[src/rtl/id_ex_stage_if.sv]
// Bus between ID, the forwarding sources (EX/MEM, MEM/WB) and the ID/EX stage.
// The stage takes the slave side; the surrounding pipeline drives the master side.
interface id_ex_stage_if #(
  parameter int DSIZE = 16,
  parameter int ASIZE = 4
);
  logic             flush;
  logic             id_valid;
  logic [2:0]       id_op;
  logic [ASIZE-1:0] id_rs1;
  logic [ASIZE-1:0] id_rs2;
  logic [ASIZE-1:0] id_rd;
  logic [DSIZE-1:0] id_rdata1;
  logic [DSIZE-1:0] id_rdata2;
  logic [DSIZE-1:0] id_imm;
  logic             id_use_imm;
  logic             id_wen;
  logic             id_memrd;
  logic             id_memwr;
  logic             id_branch;

  logic [ASIZE-1:0] exmem_rd;
  logic             exmem_wen;
  logic             exmem_memrd;
  logic [DSIZE-1:0] exmem_result;
  logic [ASIZE-1:0] memwb_rd;
  logic             memwb_wen;
  logic [DSIZE-1:0] memwb_result;

  logic             stall;
  logic             ex_valid;
  logic             ex_wen;
  logic             ex_memrd;
  logic             ex_memwr;
  logic             ex_branch;
  logic [2:0]       ex_op;
  logic [ASIZE-1:0] ex_rd;
  logic [DSIZE-1:0] ex_a;
  logic [DSIZE-1:0] ex_b;
  logic [DSIZE-1:0] ex_store_data;

  modport master (
    output flush, id_valid, id_op, id_rs1, id_rs2, id_rd, id_rdata1, id_rdata2,
           id_imm, id_use_imm, id_wen, id_memrd, id_memwr, id_branch,
           exmem_rd, exmem_wen, exmem_memrd, exmem_result,
           memwb_rd, memwb_wen, memwb_result,
    input  stall, ex_valid, ex_wen, ex_memrd, ex_memwr, ex_branch, ex_op, ex_rd,
           ex_a, ex_b, ex_store_data
  );

  modport slave (
    input  flush, id_valid, id_op, id_rs1, id_rs2, id_rd, id_rdata1, id_rdata2,
           id_imm, id_use_imm, id_wen, id_memrd, id_memwr, id_branch,
           exmem_rd, exmem_wen, exmem_memrd, exmem_result,
           memwb_rd, memwb_wen, memwb_result,
    output stall, ex_valid, ex_wen, ex_memrd, ex_memwr, ex_branch, ex_op, ex_rd,
           ex_a, ex_b, ex_store_data
  );
endinterface

[src/rtl/id_ex_stage.sv]
// ID/EX pipeline register with EX/MEM and MEM/WB operand forwarding and
// load-use hazard detection (stall toward IF/ID plus bubble insertion).
module id_ex_stage #(
  parameter int DSIZE = 16,
  parameter int ASIZE = 4
) (
  input  logic          clk,
  input  logic          rst,
  id_ex_stage_if.slave  bus
);

  typedef struct packed {
    logic             valid;
    logic [2:0]       op;
    logic [ASIZE-1:0] rs1;
    logic [ASIZE-1:0] rs2;
    logic [ASIZE-1:0] rd;
    logic [DSIZE-1:0] rdata1;
    logic [DSIZE-1:0] rdata2;
    logic [DSIZE-1:0] imm;
    logic             use_imm;
    logic             wen;
    logic             memrd;
    logic             memwr;
    logic             branch;
  } stage_t;

  stage_t           stage_q, stage_d;
  logic             load_use;
  logic             exmem_fwd_ok, memwb_fwd_ok;
  logic [DSIZE-1:0] fwd1, fwd2;

  // Only the rs2 comparison is exempted for immediates: a store still needs rs2 as data.
  always_comb begin
    load_use = bus.id_valid && stage_q.valid && stage_q.memrd && (stage_q.rd != '0) &&
               ((stage_q.rd == bus.id_rs1) ||
                ((stage_q.rd == bus.id_rs2) && (!bus.id_use_imm || bus.id_memwr)));
  end

  always_comb begin
    // NOTE: default first so every path assigns stage_d; no latch can be inferred.
    stage_d = '0;
    if (!bus.flush && !load_use) begin
      stage_d.valid   = bus.id_valid;
      stage_d.op      = bus.id_op;
      stage_d.rs1     = bus.id_rs1;
      stage_d.rs2     = bus.id_rs2;
      stage_d.rd      = bus.id_rd;
      stage_d.rdata1  = bus.id_rdata1;
      stage_d.rdata2  = bus.id_rdata2;
      stage_d.imm     = bus.id_imm;
      stage_d.use_imm = bus.id_use_imm;
      stage_d.wen     = bus.id_wen    & bus.id_valid;
      stage_d.memrd   = bus.id_memrd  & bus.id_valid;
      stage_d.memwr   = bus.id_memwr  & bus.id_valid;
      stage_d.branch  = bus.id_branch & bus.id_valid;
    end
  end

  // NOTE: sequential state uses non-blocking assignment so all flops update together.
  always_ff @(posedge clk or negedge rst) begin
    if (!rst) stage_q <= '0;
    else      stage_q <= stage_d;
  end

  // A load sitting in EX/MEM has no data yet; the load-use stall covers that case.
  assign exmem_fwd_ok = bus.exmem_wen && !bus.exmem_memrd && (bus.exmem_rd != '0);
  assign memwb_fwd_ok = bus.memwb_wen && (bus.memwb_rd != '0);

  always_comb begin
    fwd1 = stage_q.rdata1;
    if (exmem_fwd_ok && (bus.exmem_rd == stage_q.rs1))      fwd1 = bus.exmem_result;
    else if (memwb_fwd_ok && (bus.memwb_rd == stage_q.rs1)) fwd1 = bus.memwb_result;

    fwd2 = stage_q.rdata2;
    if (exmem_fwd_ok && (bus.exmem_rd == stage_q.rs2))      fwd2 = bus.exmem_result;
    else if (memwb_fwd_ok && (bus.memwb_rd == stage_q.rs2)) fwd2 = bus.memwb_result;
  end

  assign bus.stall         = load_use;
  assign bus.ex_valid      = stage_q.valid;
  assign bus.ex_op         = stage_q.op;
  assign bus.ex_rd         = stage_q.rd;
  assign bus.ex_wen        = stage_q.wen;
  assign bus.ex_memrd      = stage_q.memrd;
  assign bus.ex_memwr      = stage_q.memwr;
  assign bus.ex_branch     = stage_q.branch;
  assign bus.ex_a          = fwd1;
  assign bus.ex_b          = stage_q.use_imm ? stage_q.imm : fwd2;
  assign bus.ex_store_data = fwd2;

endmodule

[src/flat_wrapper.sv]
// flat-port wrapper written by rule: the top's interface ports become plain ports
module id_ex_stage_flat 
#(
  parameter int DSIZE = 16,
  parameter int ASIZE = 4
)
  (clk, rst, bus_flush, bus_id_valid, bus_id_op, bus_id_rs1, bus_id_rs2, bus_id_rd, bus_id_rdata1, bus_id_rdata2, bus_id_imm, bus_id_use_imm, bus_id_wen, bus_id_memrd, bus_id_memwr, bus_id_branch, bus_exmem_rd, bus_exmem_wen, bus_exmem_memrd, bus_exmem_result, bus_memwb_rd, bus_memwb_wen, bus_memwb_result, bus_stall, bus_ex_valid, bus_ex_wen, bus_ex_memrd, bus_ex_memwr, bus_ex_branch, bus_ex_op, bus_ex_rd, bus_ex_a, bus_ex_b, bus_ex_store_data);
  id_ex_stage_if #(.DSIZE(DSIZE), .ASIZE(ASIZE)) bus_i ();
  input  logic clk;
  input  logic rst;
  input wire logic [$bits(bus_i.flush)-1:0] bus_flush;
  input wire logic [$bits(bus_i.id_valid)-1:0] bus_id_valid;
  input wire logic [$bits(bus_i.id_op)-1:0] bus_id_op;
  input wire logic [$bits(bus_i.id_rs1)-1:0] bus_id_rs1;
  input wire logic [$bits(bus_i.id_rs2)-1:0] bus_id_rs2;
  input wire logic [$bits(bus_i.id_rd)-1:0] bus_id_rd;
  input wire logic [$bits(bus_i.id_rdata1)-1:0] bus_id_rdata1;
  input wire logic [$bits(bus_i.id_rdata2)-1:0] bus_id_rdata2;
  input wire logic [$bits(bus_i.id_imm)-1:0] bus_id_imm;
  input wire logic [$bits(bus_i.id_use_imm)-1:0] bus_id_use_imm;
  input wire logic [$bits(bus_i.id_wen)-1:0] bus_id_wen;
  input wire logic [$bits(bus_i.id_memrd)-1:0] bus_id_memrd;
  input wire logic [$bits(bus_i.id_memwr)-1:0] bus_id_memwr;
  input wire logic [$bits(bus_i.id_branch)-1:0] bus_id_branch;
  input wire logic [$bits(bus_i.exmem_rd)-1:0] bus_exmem_rd;
  input wire logic [$bits(bus_i.exmem_wen)-1:0] bus_exmem_wen;
  input wire logic [$bits(bus_i.exmem_memrd)-1:0] bus_exmem_memrd;
  input wire logic [$bits(bus_i.exmem_result)-1:0] bus_exmem_result;
  input wire logic [$bits(bus_i.memwb_rd)-1:0] bus_memwb_rd;
  input wire logic [$bits(bus_i.memwb_wen)-1:0] bus_memwb_wen;
  input wire logic [$bits(bus_i.memwb_result)-1:0] bus_memwb_result;
  output wire logic [$bits(bus_i.stall)-1:0] bus_stall;
  output wire logic [$bits(bus_i.ex_valid)-1:0] bus_ex_valid;
  output wire logic [$bits(bus_i.ex_wen)-1:0] bus_ex_wen;
  output wire logic [$bits(bus_i.ex_memrd)-1:0] bus_ex_memrd;
  output wire logic [$bits(bus_i.ex_memwr)-1:0] bus_ex_memwr;
  output wire logic [$bits(bus_i.ex_branch)-1:0] bus_ex_branch;
  output wire logic [$bits(bus_i.ex_op)-1:0] bus_ex_op;
  output wire logic [$bits(bus_i.ex_rd)-1:0] bus_ex_rd;
  output wire logic [$bits(bus_i.ex_a)-1:0] bus_ex_a;
  output wire logic [$bits(bus_i.ex_b)-1:0] bus_ex_b;
  output wire logic [$bits(bus_i.ex_store_data)-1:0] bus_ex_store_data;
  assign bus_i.flush = bus_flush;
  assign bus_i.id_valid = bus_id_valid;
  assign bus_i.id_op = bus_id_op;
  assign bus_i.id_rs1 = bus_id_rs1;
  assign bus_i.id_rs2 = bus_id_rs2;
  assign bus_i.id_rd = bus_id_rd;
  assign bus_i.id_rdata1 = bus_id_rdata1;
  assign bus_i.id_rdata2 = bus_id_rdata2;
  assign bus_i.id_imm = bus_id_imm;
  assign bus_i.id_use_imm = bus_id_use_imm;
  assign bus_i.id_wen = bus_id_wen;
  assign bus_i.id_memrd = bus_id_memrd;
  assign bus_i.id_memwr = bus_id_memwr;
  assign bus_i.id_branch = bus_id_branch;
  assign bus_i.exmem_rd = bus_exmem_rd;
  assign bus_i.exmem_wen = bus_exmem_wen;
  assign bus_i.exmem_memrd = bus_exmem_memrd;
  assign bus_i.exmem_result = bus_exmem_result;
  assign bus_i.memwb_rd = bus_memwb_rd;
  assign bus_i.memwb_wen = bus_memwb_wen;
  assign bus_i.memwb_result = bus_memwb_result;
  assign bus_stall = bus_i.stall;
  assign bus_ex_valid = bus_i.ex_valid;
  assign bus_ex_wen = bus_i.ex_wen;
  assign bus_ex_memrd = bus_i.ex_memrd;
  assign bus_ex_memwr = bus_i.ex_memwr;
  assign bus_ex_branch = bus_i.ex_branch;
  assign bus_ex_op = bus_i.ex_op;
  assign bus_ex_rd = bus_i.ex_rd;
  assign bus_ex_a = bus_i.ex_a;
  assign bus_ex_b = bus_i.ex_b;
  assign bus_ex_store_data = bus_i.ex_store_data;
  id_ex_stage #(.DSIZE(DSIZE), .ASIZE(ASIZE)) u_core (.clk(clk), .rst(rst), .bus(bus_i));
endmodule
[config.mk]
export PLATFORM = asap7
export DESIGN_NAME = id_ex_stage_flat
export DESIGN_NICKNAME = d
export VERILOG_FILES = /design/src/rtl/id_ex_stage_if.sv /design/src/rtl/id_ex_stage.sv /design/src/flat_wrapper.sv
export SDC_FILE = /design/constraint.sdc
export NUM_CORES = 1
export LEC_CHECK = 0
export BUFFER_PORTS_ARGS = -buffer_cell BUFx2_ASAP7_75t_R
export CAP_MARGIN = 5
export CORE_MARGIN = 0.5
export CORE_UTILIZATION = 55
export CORNER = BC
export CTS_CLUSTER_SIZE = 20
export DETAILED_ROUTE_END_ITERATION = 8
export PLACE_DENSITY = 0.95
export SLEW_MARGIN = 10
export SYNTH_ARGS = -nofsm -noshare
export SYNTH_HDL_FRONTEND = slang
export SYNTH_SLANG_ARGS = --single-unit
[constraint.sdc]
# times in ps, capacitances in fF
create_clock -name clk -period 370 [get_ports clk]
set_input_delay 0 -clock clk [delete_from_list [all_inputs] [get_ports clk]]
set_output_delay 0 -clock clk [all_outputs]
set_load 2 [all_outputs]
==> impl_metrics.json, run 1 <==
{
  "regToRegSetupSlack_ps": 94,
  "worst_ep_required_time_ps": 370,
  "maxCapViolations": 0,
  "syn2layout_area_growth_pct": 61.0,
  "syn_area_um2": 59.6,
  "synth_top_area_share_pct": 43.9,
  "top_level_ports": 176,
  "cts_max_level": 3,
  "cts_sinks": 69,
  "power_mw": 0.668,
  "place_inst": 715,
  "worstSetupStartpointType": "register",
  "coreArea_um2": 106,
  "wire_per_inst_um": 2.06,
  "wl_m4_um": 310,
  "avgViaCountPerCell": 6.44,
  "cts_root_buffer": "BUFx2",
  "yosys.area.top_type": "DFFASRHQNx1",
  "fp-row-count": 38,
  "drv_slew": 0,
  "drtIter0Drc": 180,
  "synth-async-reset-ratio_pct": 100,
  "slew_headroom_pct": 23.9,
  "port-buffer-count": 175,
  "design_area_um2": 95.9,
  "fin_crit_sh_pct": 90.0,
  "dieArea_um2": 130,
  "ys_ff_latch": 69,
  "cp_max_fo": 32,
  "yosysSeqAreaShare_pct": 43.9,
  "worst-setup-path-type": "reg2out",
  "tns_ps": 0,
  "initial_utilization_pct": 56.3,
  "numCtsBuffers": 9,
  "p_per_area_nw_per_um2": 6960,
  "clk_latency_ps": 49,
  "status": "finished with violations",
  "violations": "negative hold slack",
  "cp_data_arrival_time_ps": 333,
  "cts_resized": 0,
  "fin_skew_ps": 4.54,
  "reg2regPathDepth": 6,
  "cts_buffer_depth": 2,
  "grt_pass1_vias": 5644,
  "synthMostInstantiatedCell": "DFFASRHQNx1",
  "nets": 1042,
  "rsz0062_at_grt": "false",
  "whs_ps": -3.20,
  "hold_viol": 6,
  "path_clk_slew_ps": 27,
  "cts_tree": "built",
  "pre_cts_slack_ps": 104,
  "worst_pin_slew_ps": 243,
  "drive_gt1_share_pct": 66.7,
  "fin_util_pct": 90.6,
  "fmax_mhz": 3000,
  "first_pass_iters": 5,
  "wirelength_mm": 2.07,
  "setup_slack_ps": 36.9,
  "wl_m3_mm": 1.15,
  "synthTopCellsByCount": "69 x DFFASRHQNx1, 68 x AND2x2, 49 x INVx1",
  "die_w_um": 11.4,
  "gp_congestion": 0.583,
  "min_period_ps": 333,
  "yosysWarnings": 1,
  "insertedDiodeCount": 0,
  "grt_pass1_wl_mm": 2.60,
  "dp_hpwl_mm": 1.09,
  "final.fill_count": 342,
  "wl_m2_um": 512,
  "leakagePower_nw": 51.8,
  "ant_nets": 0,
  "syn_inst": 431,
  "vias": 6493,
  "hold_class": "in2async",
  "synth_ff_type": "DFFASRHQNx1",
  "rr_endpoint": "u_core.stage_q[16]",
  "grt.overflow.total": 0,
  "die_h_um": 11.4,
  "finalSetupViolCount": 0,
  "end_kind": "primary output",
  "r2r_start": "u_core.bus.ex_rd[1]",
  "drc": 0,
  "synth_area_per_cell_um2": 0.138,
  "place_area_um2": 74.1,
  "grt_max_degree": 70,
  "vdd_drop_max_mv": 2.95,
  "ys_types": 27,
  "instances_no_fill": 1008,
  "grt_usage_pct": 15.5,
  "ys_top_cells_by_area": "DFFASRHQNx1 44%, AND2x2 10%, OA211x2 6.5%, AO21x1 5.9%, OR3x1 4.8%"
}
## state kept, by name, indices dropped and copies added (netlist names)
name / count
u_core.bus.ex_memrd: 1
u_core.bus.ex_rd: 4
u_core.bus.ex_op: 3
u_core.bus.ex_valid: 1
u_core.bus.ex_wen: 1
u_core.stage_q: 57
u_core.bus.ex_branch: 1
u_core.bus.ex_memwr: 1
## layer usage
metal	GRT usage, %	part of all wire, %	vias up
M6	0	0	0
M4	6.14	15	131
M7	0	0	-
M2	28.4	25	3322
M1	-	-	2327
M5	4.82	5.0	2
M3	35.9	55	711
## cells in the final DEF (no fill, tap or decap), types with 2 or more instances in the layout
| master | netlist | final |
|---|---|---|
| BUFx8 | 0 | 2 |
| NOR2x1 | 2 | 2 |
| TIEHIx1 | 1 | 69 |
| AO21x2 | 10 | 10 |
| NAND2x1 | 17 | 17 |
| DFFASRHQNx1 | 69 | 69 |
| INVx4 | 0 | 2 |
| AO21x1 | 40 | 40 |
| XNOR2x1 | 4 | 4 |
| OR3x1 | 33 | 33 |
| OR4x1 | 4 | 4 |
| AND3x1 | 17 | 17 |
| AND2x2 | 68 | 68 |
| XOR2x1 | 2 | 2 |
| OA21x2 | 18 | 18 |
| NAND2x2 | 3 | 3 |
| XOR2x2 | 10 | 10 |
| XNOR2x2 | 8 | 8 |
| INVx1 | 49 | 49 |
| BUFx2 | 18 | 461 |
| OA211x2 | 33 | 33 |
| AND4x1 | 4 | 4 |
## critical path, cell delays in order (launching register included)
cell and delay, ps:
DFFASRHQNx1 51, XOR2x2 28, AND4x1 66, NAND2x2 55, OR3x1 31, OA211x2 28, BUFx2 16
## timing repair
action / 4_1_cts / 5_1_grt
endpoints found under the hold margin: 69 / 74
setup buffers: 0 / 0
hold buffers: 147 / 130
## cell type report
class	count	area [um2]	share of cell area (%)
Timing Repair Buffer	453	33.0	34.4
Multi-Input combinational cell	276	27.7	28.9
Sequential cell	69	26.2	27.3
Tie cell	69	3.02	3.15
Tap cell	76	2.22	2.31
Inverter	49	2.14	2.23
Clock buffer	12	1.24	1.29
Clock inverter	4	0.350	0.365
## report_power, final
part	total, mW	switching [mW]	internal [mW]
combinational	0.258	0.109	0.149
sequential	0.217	0.00834	0.209
clock	0.193	0.111	0.0823
total	0.668	0.228	0.440
## kinds of logic after synthesis
| kind of cell | after synthesis | synth area share [%] |
|---|---|---|
| buffers and inverters | 85 | 9.42 |
| AO/OA/AOI/OAI | 101 | 17.1 |
| other | 1 | 0.0734 |
| XOR/XNOR | 24 | 6.61 |
| AND/OR/NAND/NOR | 151 | 22.8 |
| flip-flops | 69 | 43.9 |
## worst max-delay path by stage
stage,slack [ps],cells past startpoint,to,start
2_1_floorplan,182,7,u_core.bus.ex_op[0],u_core.bus.ex_rd[1]
3_3_place_gp,110,6,bus_ex_b[12],u_core.stage_q[58]
3_5_place_dp,104,6,bus_ex_b[10],u_core.stage_q[58]
4_1_cts,49,6,bus_ex_b[14],u_core.stage_q[58]
5_1_grt,32,6,bus_ex_b[10],u_core.stage_q[58]
6_report,37,6,bus_ex_b[10],u_core.stage_q[58]
Power figures use the tool's default switching activity.
==> run 2: changes to the inputs <==
--- a/config.mk
+++ b/config.mk
@@ -8,11 +8,11 @@
 export BUFFER_PORTS_ARGS = -buffer_cell BUFx2_ASAP7_75t_R
 export CAP_MARGIN = 5
 export CORE_MARGIN = 0.5
-export CORE_UTILIZATION = 55
+export CORE_UTILIZATION = 51
 export CORNER = BC
 export CTS_CLUSTER_SIZE = 20
 export DETAILED_ROUTE_END_ITERATION = 8
-export PLACE_DENSITY = 0.95
+export PLACE_DENSITY = 0.92
 export SLEW_MARGIN = 10
 export SYNTH_ARGS = -nofsm -noshare
 export SYNTH_HDL_FRONTEND = slang
==> constraint.sdc (replaced) <==
# times in ps, capacitances in fF
create_clock -name clk -period 313 [get_ports clk]
set_input_delay 0 -clock clk [delete_from_list [all_inputs] [get_ports clk]]
set_output_delay 0 -clock clk [all_outputs]
set_load 2 [all_outputs]
==> impl_metrics.json, run 2 (synthesis results as in run 1) <==
{
  "status": "finished, final reports clean",
  "tns_ps": 0,
  "fp-row-count": 39,
  "pre_cts_slack_ps": 69.6,
  "slew_headroom_pct": 24.9,
  "fin_crit_sh_pct": 95.8,
  "worst-setup-path-type": "reg2out",
  "hold_viol": 0,
  "port-buffer-count": 175,
  "initial_utilization_pct": 52.6,
  "top_usage_layer": "M3",
  "insertedDiodeCount": 0,
  "cp_max_fo": 17,
  "cts_root_buffer": "BUFx4",
  "p_per_area_nw_per_um2": 8370,
  "ant_nets": 0,
  "numCtsBuffers": 9,
  "leakagePower_nw": 50.9,
  "rr_endpoint": "u_core.stage_q[21]",
  "wirelength_mm": 1.92,
  "syn2layout_area_growth_pct": 57.9,
  "p_clk_share_pct": 30.1,
  "worst_pin_slew_ps": 240,
  "first_pass_iters": 4,
  "drtIter0Drc": 117,
  "die_w_um": 11.8,
  "worst_ep_required_time_ps": 313,
  "r2r_start": "u_core.bus.ex_rd[1]",
  "min_period_ps": 300,
  "power_frac_comb_pct": 37.3,
  "drc": 0,
  "hold_class": "in2reg",
  "largest_reg_flops": 57,
  "rsz0062_at_grt": "false",
  "grt_pass1_vias": 5745,
  "coreArea_um2": 113,
  "cts_max_level": 3,
  "clk_latency_ps": 47,
  "grt_usage_pct": 15.0,
  "p_int_mw": 0.533,
  "drv_slew": 0,
  "gp_congestion": 0.572,
  "cts_buffer_depth": 2,
  "finalSetupViolCount": 0,
  "netSwitchingFraction_pct": 32.3,
  "grt_pass1_wl_mm": 2.61,
  "grt.overflow.total": 0,
  "endpoint": "bus_ex_b[1]",
  "cp_data_arrival_time_ps": 300,
  "postCtsSetupRepairBufs": 0,
  "layout_common_cells": "420 x BUFx2, 69 x DFFASRHQNx1, 69 x TIEHIx1",
  "crit_start": "u_core.stage_q[60]",
  "seq_power_share_pct": 32.6,
  "cts_tree": "built",
  "wl_m2_um": 495,
  "wl_m3_mm": 1.07,
  "fin_skew_ps": 3.08,
  "p_sw_mw": 0.254,
  "cts_sinks": 69,
  "dieArea_um2": 139,
  "path_clk_slew_ps": 17,
  "nets": 1014,
  "gr-usage-m4_pct": 6.90,
  "reg2regPathDepth": 7,
  "fmax_mhz": 3330,
  "m3_usage_pct": 34.0,
  "grt.m2_usage_pct": 27.3,
  "end_kind": "primary output",
  "vdd_drop_max_mv": 3.81,
  "power_mw": 0.788,
  "place_area_um2": 74.5,
  "die_h_um": 11.8,
  "wire_per_inst_um": 1.96,
  "dp_hpwl_mm": 1.14,
  "whs_ps": 1.17,
  "drive_gt1_share_pct": 65.7,
  "grt_max_degree": 70,
  "largest-register": "u_core.stage_q",
  "wl_m4_um": 284,
  "final_common_cell": "BUFx2",
  "setup_slack_ps": 13.0,
  "worstSetupStartpointType": "register",
  "vias": 6185,
  "cts_resized": 0,
  "design_area_um2": 94.1,
  "avgViaCountPerCell": 6.30,
  "regToRegSetupSlack_ps": 71,
  "maxCapViolations": 0,
  "top_level_ports": 176,
  "ctsHoldBuffers": 150
}
run 2: layer usage:
| layer | up-vias | part of all wire (%) |
|---|---|---|
| M2 | 3173 | 26 |
| M6 | 0 | 0 |
| M4 | 104 | 15 |
| M3 | 637 | 56 |
| M7 | - | 0 |
| M5 | 0 | 3.8 |
| M1 | 2271 | - |
run 2: critical path, cell delays in order, from the launching register on:
cell and delay, ps:
DFFASRHQNx1 51, XOR2x2 29, AND4x1 60, NAND2x2 38
OA21x2 29, OA211x2 22, BUFx2 17
run 2: cell type report:
class / count / area (um2)
Clock buffer: 12 / 1.44
Clock inverter: 3 / 0.233
Multi-Input combinational cell: 276 / 27.7
Fill cell: 454 / 19.1
Sequential cell: 69 / 26.2
Timing Repair Buffer: 425 / 31.1
Inverter: 49 / 2.14
Tie cell: 69 / 3.02
Tap cell: 78 / 2.27
run 2: how the worst min path moves through the flow:
stage / cells past startpoint / to / from / slack (ps)
after floorplan: 0 / u_core.bus.ex_branch / rst / -17
final: 5 / u_core.stage_q[46] / bus_id_rdata1[9] / 1
after global routing: 5 / u_core.stage_q[11] / bus_id_imm[6] / 0.003
after detailed placement: 2 / u_core.bus.ex_memwr / bus_id_memwr / 13
after global placement: 2 / u_core.bus.ex_memwr / bus_id_memwr / 12
after CTS: 2 / u_core.stage_q[42] / bus_id_rdata1[5] / -34
run 2: stage by stage:
step                instances  utilization, %
finish                    981            83.1
floorplan                 499               -
global route              981            83.1
CTS                       886            77.0
detailed placement        721            65.9
global placement          721            65.9
run 2: power groups by stage:
stage | Sequential [mW] | Clock (mW) | Combinational, mW
6_report | 0.257 | 0.237 | 0.293
5_1_grt | 0.257 | 0.246 | 0.302
4_1_cts | 0.257 | 0.234 | 0.259
3_5_place_dp | 0.263 | 0 | 0.219
3_3_place_gp | 0.262 | 0 | 0.217
2_1_floorplan | 0.261 | 0 | 0.145
==> run 3: changes to the inputs <==
--- a/config.mk
+++ b/config.mk
@@ -7,8 +7,10 @@
 export LEC_CHECK = 0
 export BUFFER_PORTS_ARGS = -buffer_cell BUFx2_ASAP7_75t_R
 export CAP_MARGIN = 5
+export CELL_PAD_IN_SITES_DETAIL_PLACEMENT = 0
+export CELL_PAD_IN_SITES_GLOBAL_PLACEMENT = 1
 export CORE_MARGIN = 0.5
-export CORE_UTILIZATION = 51
+export CORE_UTILIZATION = 39
 export CORNER = BC
 export CTS_CLUSTER_SIZE = 20
 export DETAILED_ROUTE_END_ITERATION = 8
==> constraint.sdc (replaced) <==
# times in ps, capacitances in fF
create_clock -name clk -period 313 [get_ports clk]
set_input_delay 46.95 -clock clk [delete_from_list [all_inputs] [get_ports clk]]
set_output_delay 46.95 -clock clk [all_outputs]
set_load 2 [all_outputs]
==> impl_metrics.json, run 3 (synthesis results as in run 1) <==
{
  "rr_endpoint": "u_core.stage_q[15]",
  "worst-setup-path-type": "reg2out",
  "regToRegSetupSlack_ps": 79,
  "die_h_um": 13.4,
  "min_period_ps": 307,
  "r2r_start": "u_core.bus.ex_rd[3]",
  "numCtsBuffers": 9,
  "reg2regPathDepth": 6,
  "hold_viol": 0,
  "drive_gt1_share_pct": 54.5,
  "end_kind": "primary output",
  "layout_common_cells": "169 x BUFx2, 69 x DFFASRHQNx1, 69 x TIEHIx1",
  "drtIter0Drc": 110,
  "final.fill_count": 793,
  "drc": 0,
  "grt_usage_pct": 10.1,
  "cts_sinks": 69,
  "final_common_cell": "BUFx2",
  "cp_data_arrival_time_ps": 260,
  "rsz0062_at_grt": "true",
  "status": "finished, final reports clean",
  "finalSetupViolCount": 0,
  "grt_pass1_vias": 4631,
  "worstSetupStartpointType": "register",
  "hold_depth": 2,
  "fin_skew_ps": 3.28,
  "insertedDiodeCount": 0,
  "hold_class": "in2reg",
  "hold_start": "bus_id_memwr",
  "cts_max_level": 3,
  "clk_latency_ps": 48,
  "port-buffer-count": 175,
  "cp_max_fo": 6,
  "largest_reg_flops": 57,
  "vdd_drop_max_mv": 2.40,
  "grt_pass1_wl_mm": 2.22,
  "place_area_um2": 75.3,
  "dieArea_um2": 178,
  "path_clk_slew_ps": 19,
  "fmax_mhz": 3250,
  "fin_crit_sh_pct": 98.2,
  "worst_pin_slew_ps": 117,
  "design_area_um2": 78.6,
  "first_pass_iters": 4,
  "ant_nets": 0,
  "avgViaCountPerCell": 6.32,
  "fp-row-count": 45,
  "crit_start": "u_core.stage_q[62]",
  "endpoint": "bus_ex_a[12]",
  "coreArea_um2": 150,
  "fin_util_pct": 52.5,
  "vias": 4818,
  "grt_max_degree": 43,
  "die_w_um": 13.4,
  "nets": 782,
  "slew_headroom_pct": 63.6,
  "dp_hpwl_mm": 1.16,
  "cts_tree": "built",
  "multi_input_area_um2": 28.0,
  "gp_congestion": 0.625,
  "seqCellArea_um2": 26.2,
  "cts_buffer_depth": 2,
  "initial_utilization_pct": 39.8,
  "wire_per_inst_um": 1.94,
  "worst_ep_required_time_ps": 266,
  "drv_slew": 0,
  "maxCapViolations": 0,
  "top_level_ports": 176,
  "grt.overflow.total": 0,
  "syn2layout_area_growth_pct": 32.0,
  "p_per_area_nw_per_um2": 9430,
  "cts_root_buffer": "BUFx4",
  "wirelength_mm": 1.48,
  "leakagePower_nw": 42.3,
  "largest-register": "u_core.stage_q"
}
==> run 3: changes by cell type in the layout (fill, tap and decap cells not counted), sizes merged <==
cell,delta
BUF,-234
CKINVDC,+1
INV,+1
NAND2,+1
==> run 3: per-layer routing <==
metal  track usage [%]  routed length, um
M2                22.1                537
M3                18.4                666
M4                4.49                175
M5                4.78                 98
M6                   0                  0
M7                   0                  0
==> run 3: worst min-delay path by stage <==
| stage | end |
|---|---|
| after floorplan | u_core.bus.ex_branch |
| after global placement | u_core.bus.ex_memwr |
| after detailed placement | u_core.bus.ex_memwr |
| after CTS | u_core.bus.ex_memwr |
| after global routing | u_core.bus.ex_memwr |
| final | u_core.bus.ex_memwr |
==> run 3: final cells by class <==
type                       instances  area share (%)
clock buffer                      11            1.76
tie                               69            3.84
tap                               90            3.34
timing repair buffer             192            18.6
inverter                          49            2.73
sequential                        69            33.3
multi-input combinational        277            35.6
clock inverter                     5           0.872
==> run 3: stage by stage <==
stage	TNS [ps]	setup slack (ps)	std cells	power, mW	hold slack, ps
floorplan	0	79.3	499	0.406	30.0
global placement	0	37.9	736	0.482	59.0
detailed placement	0	34.5	736	0.484	59.1
CTS	0	0.133	756	0.742	6.35
global route	-3.83	-1.04	762	0.767	4.20
finish	0	5.75	762	0.741	7.45
==> run 3: what timing repair did <==
item                                    4_1_cts  5_1_grt
endpoints found under the setup margin       30       32
hold buffers                                  0        0
gates resized for setup                       3       14
pin swaps                                     2        5
gates cloned                                  1        1
setup buffers                                 3        5
==> run 3: worst max-delay path, stage by stage (launching register included) <==
cell and delay (ps):
DFFASRHQNx1 51, XNOR2x1 19, OR4x2 42, BUFx6f 19, OR3x1 20, OA211x2 25
AO21x2 18, BUFx2 15
==> run 3: where the power goes <==
| group | switching [mW] | internal (mW) | leakage [nW] | total (mW) |
|---|---|---|---|---|
| clock network | 0.134 | 0.123 | 1.51 | 0.257 |
| logic | 0.104 | 0.125 | 33.2 | 0.229 |
| registers | 0.00860 | 0.247 | 7.59 | 0.255 |
| total | 0.246 | 0.495 | 42.3 | 0.741 |
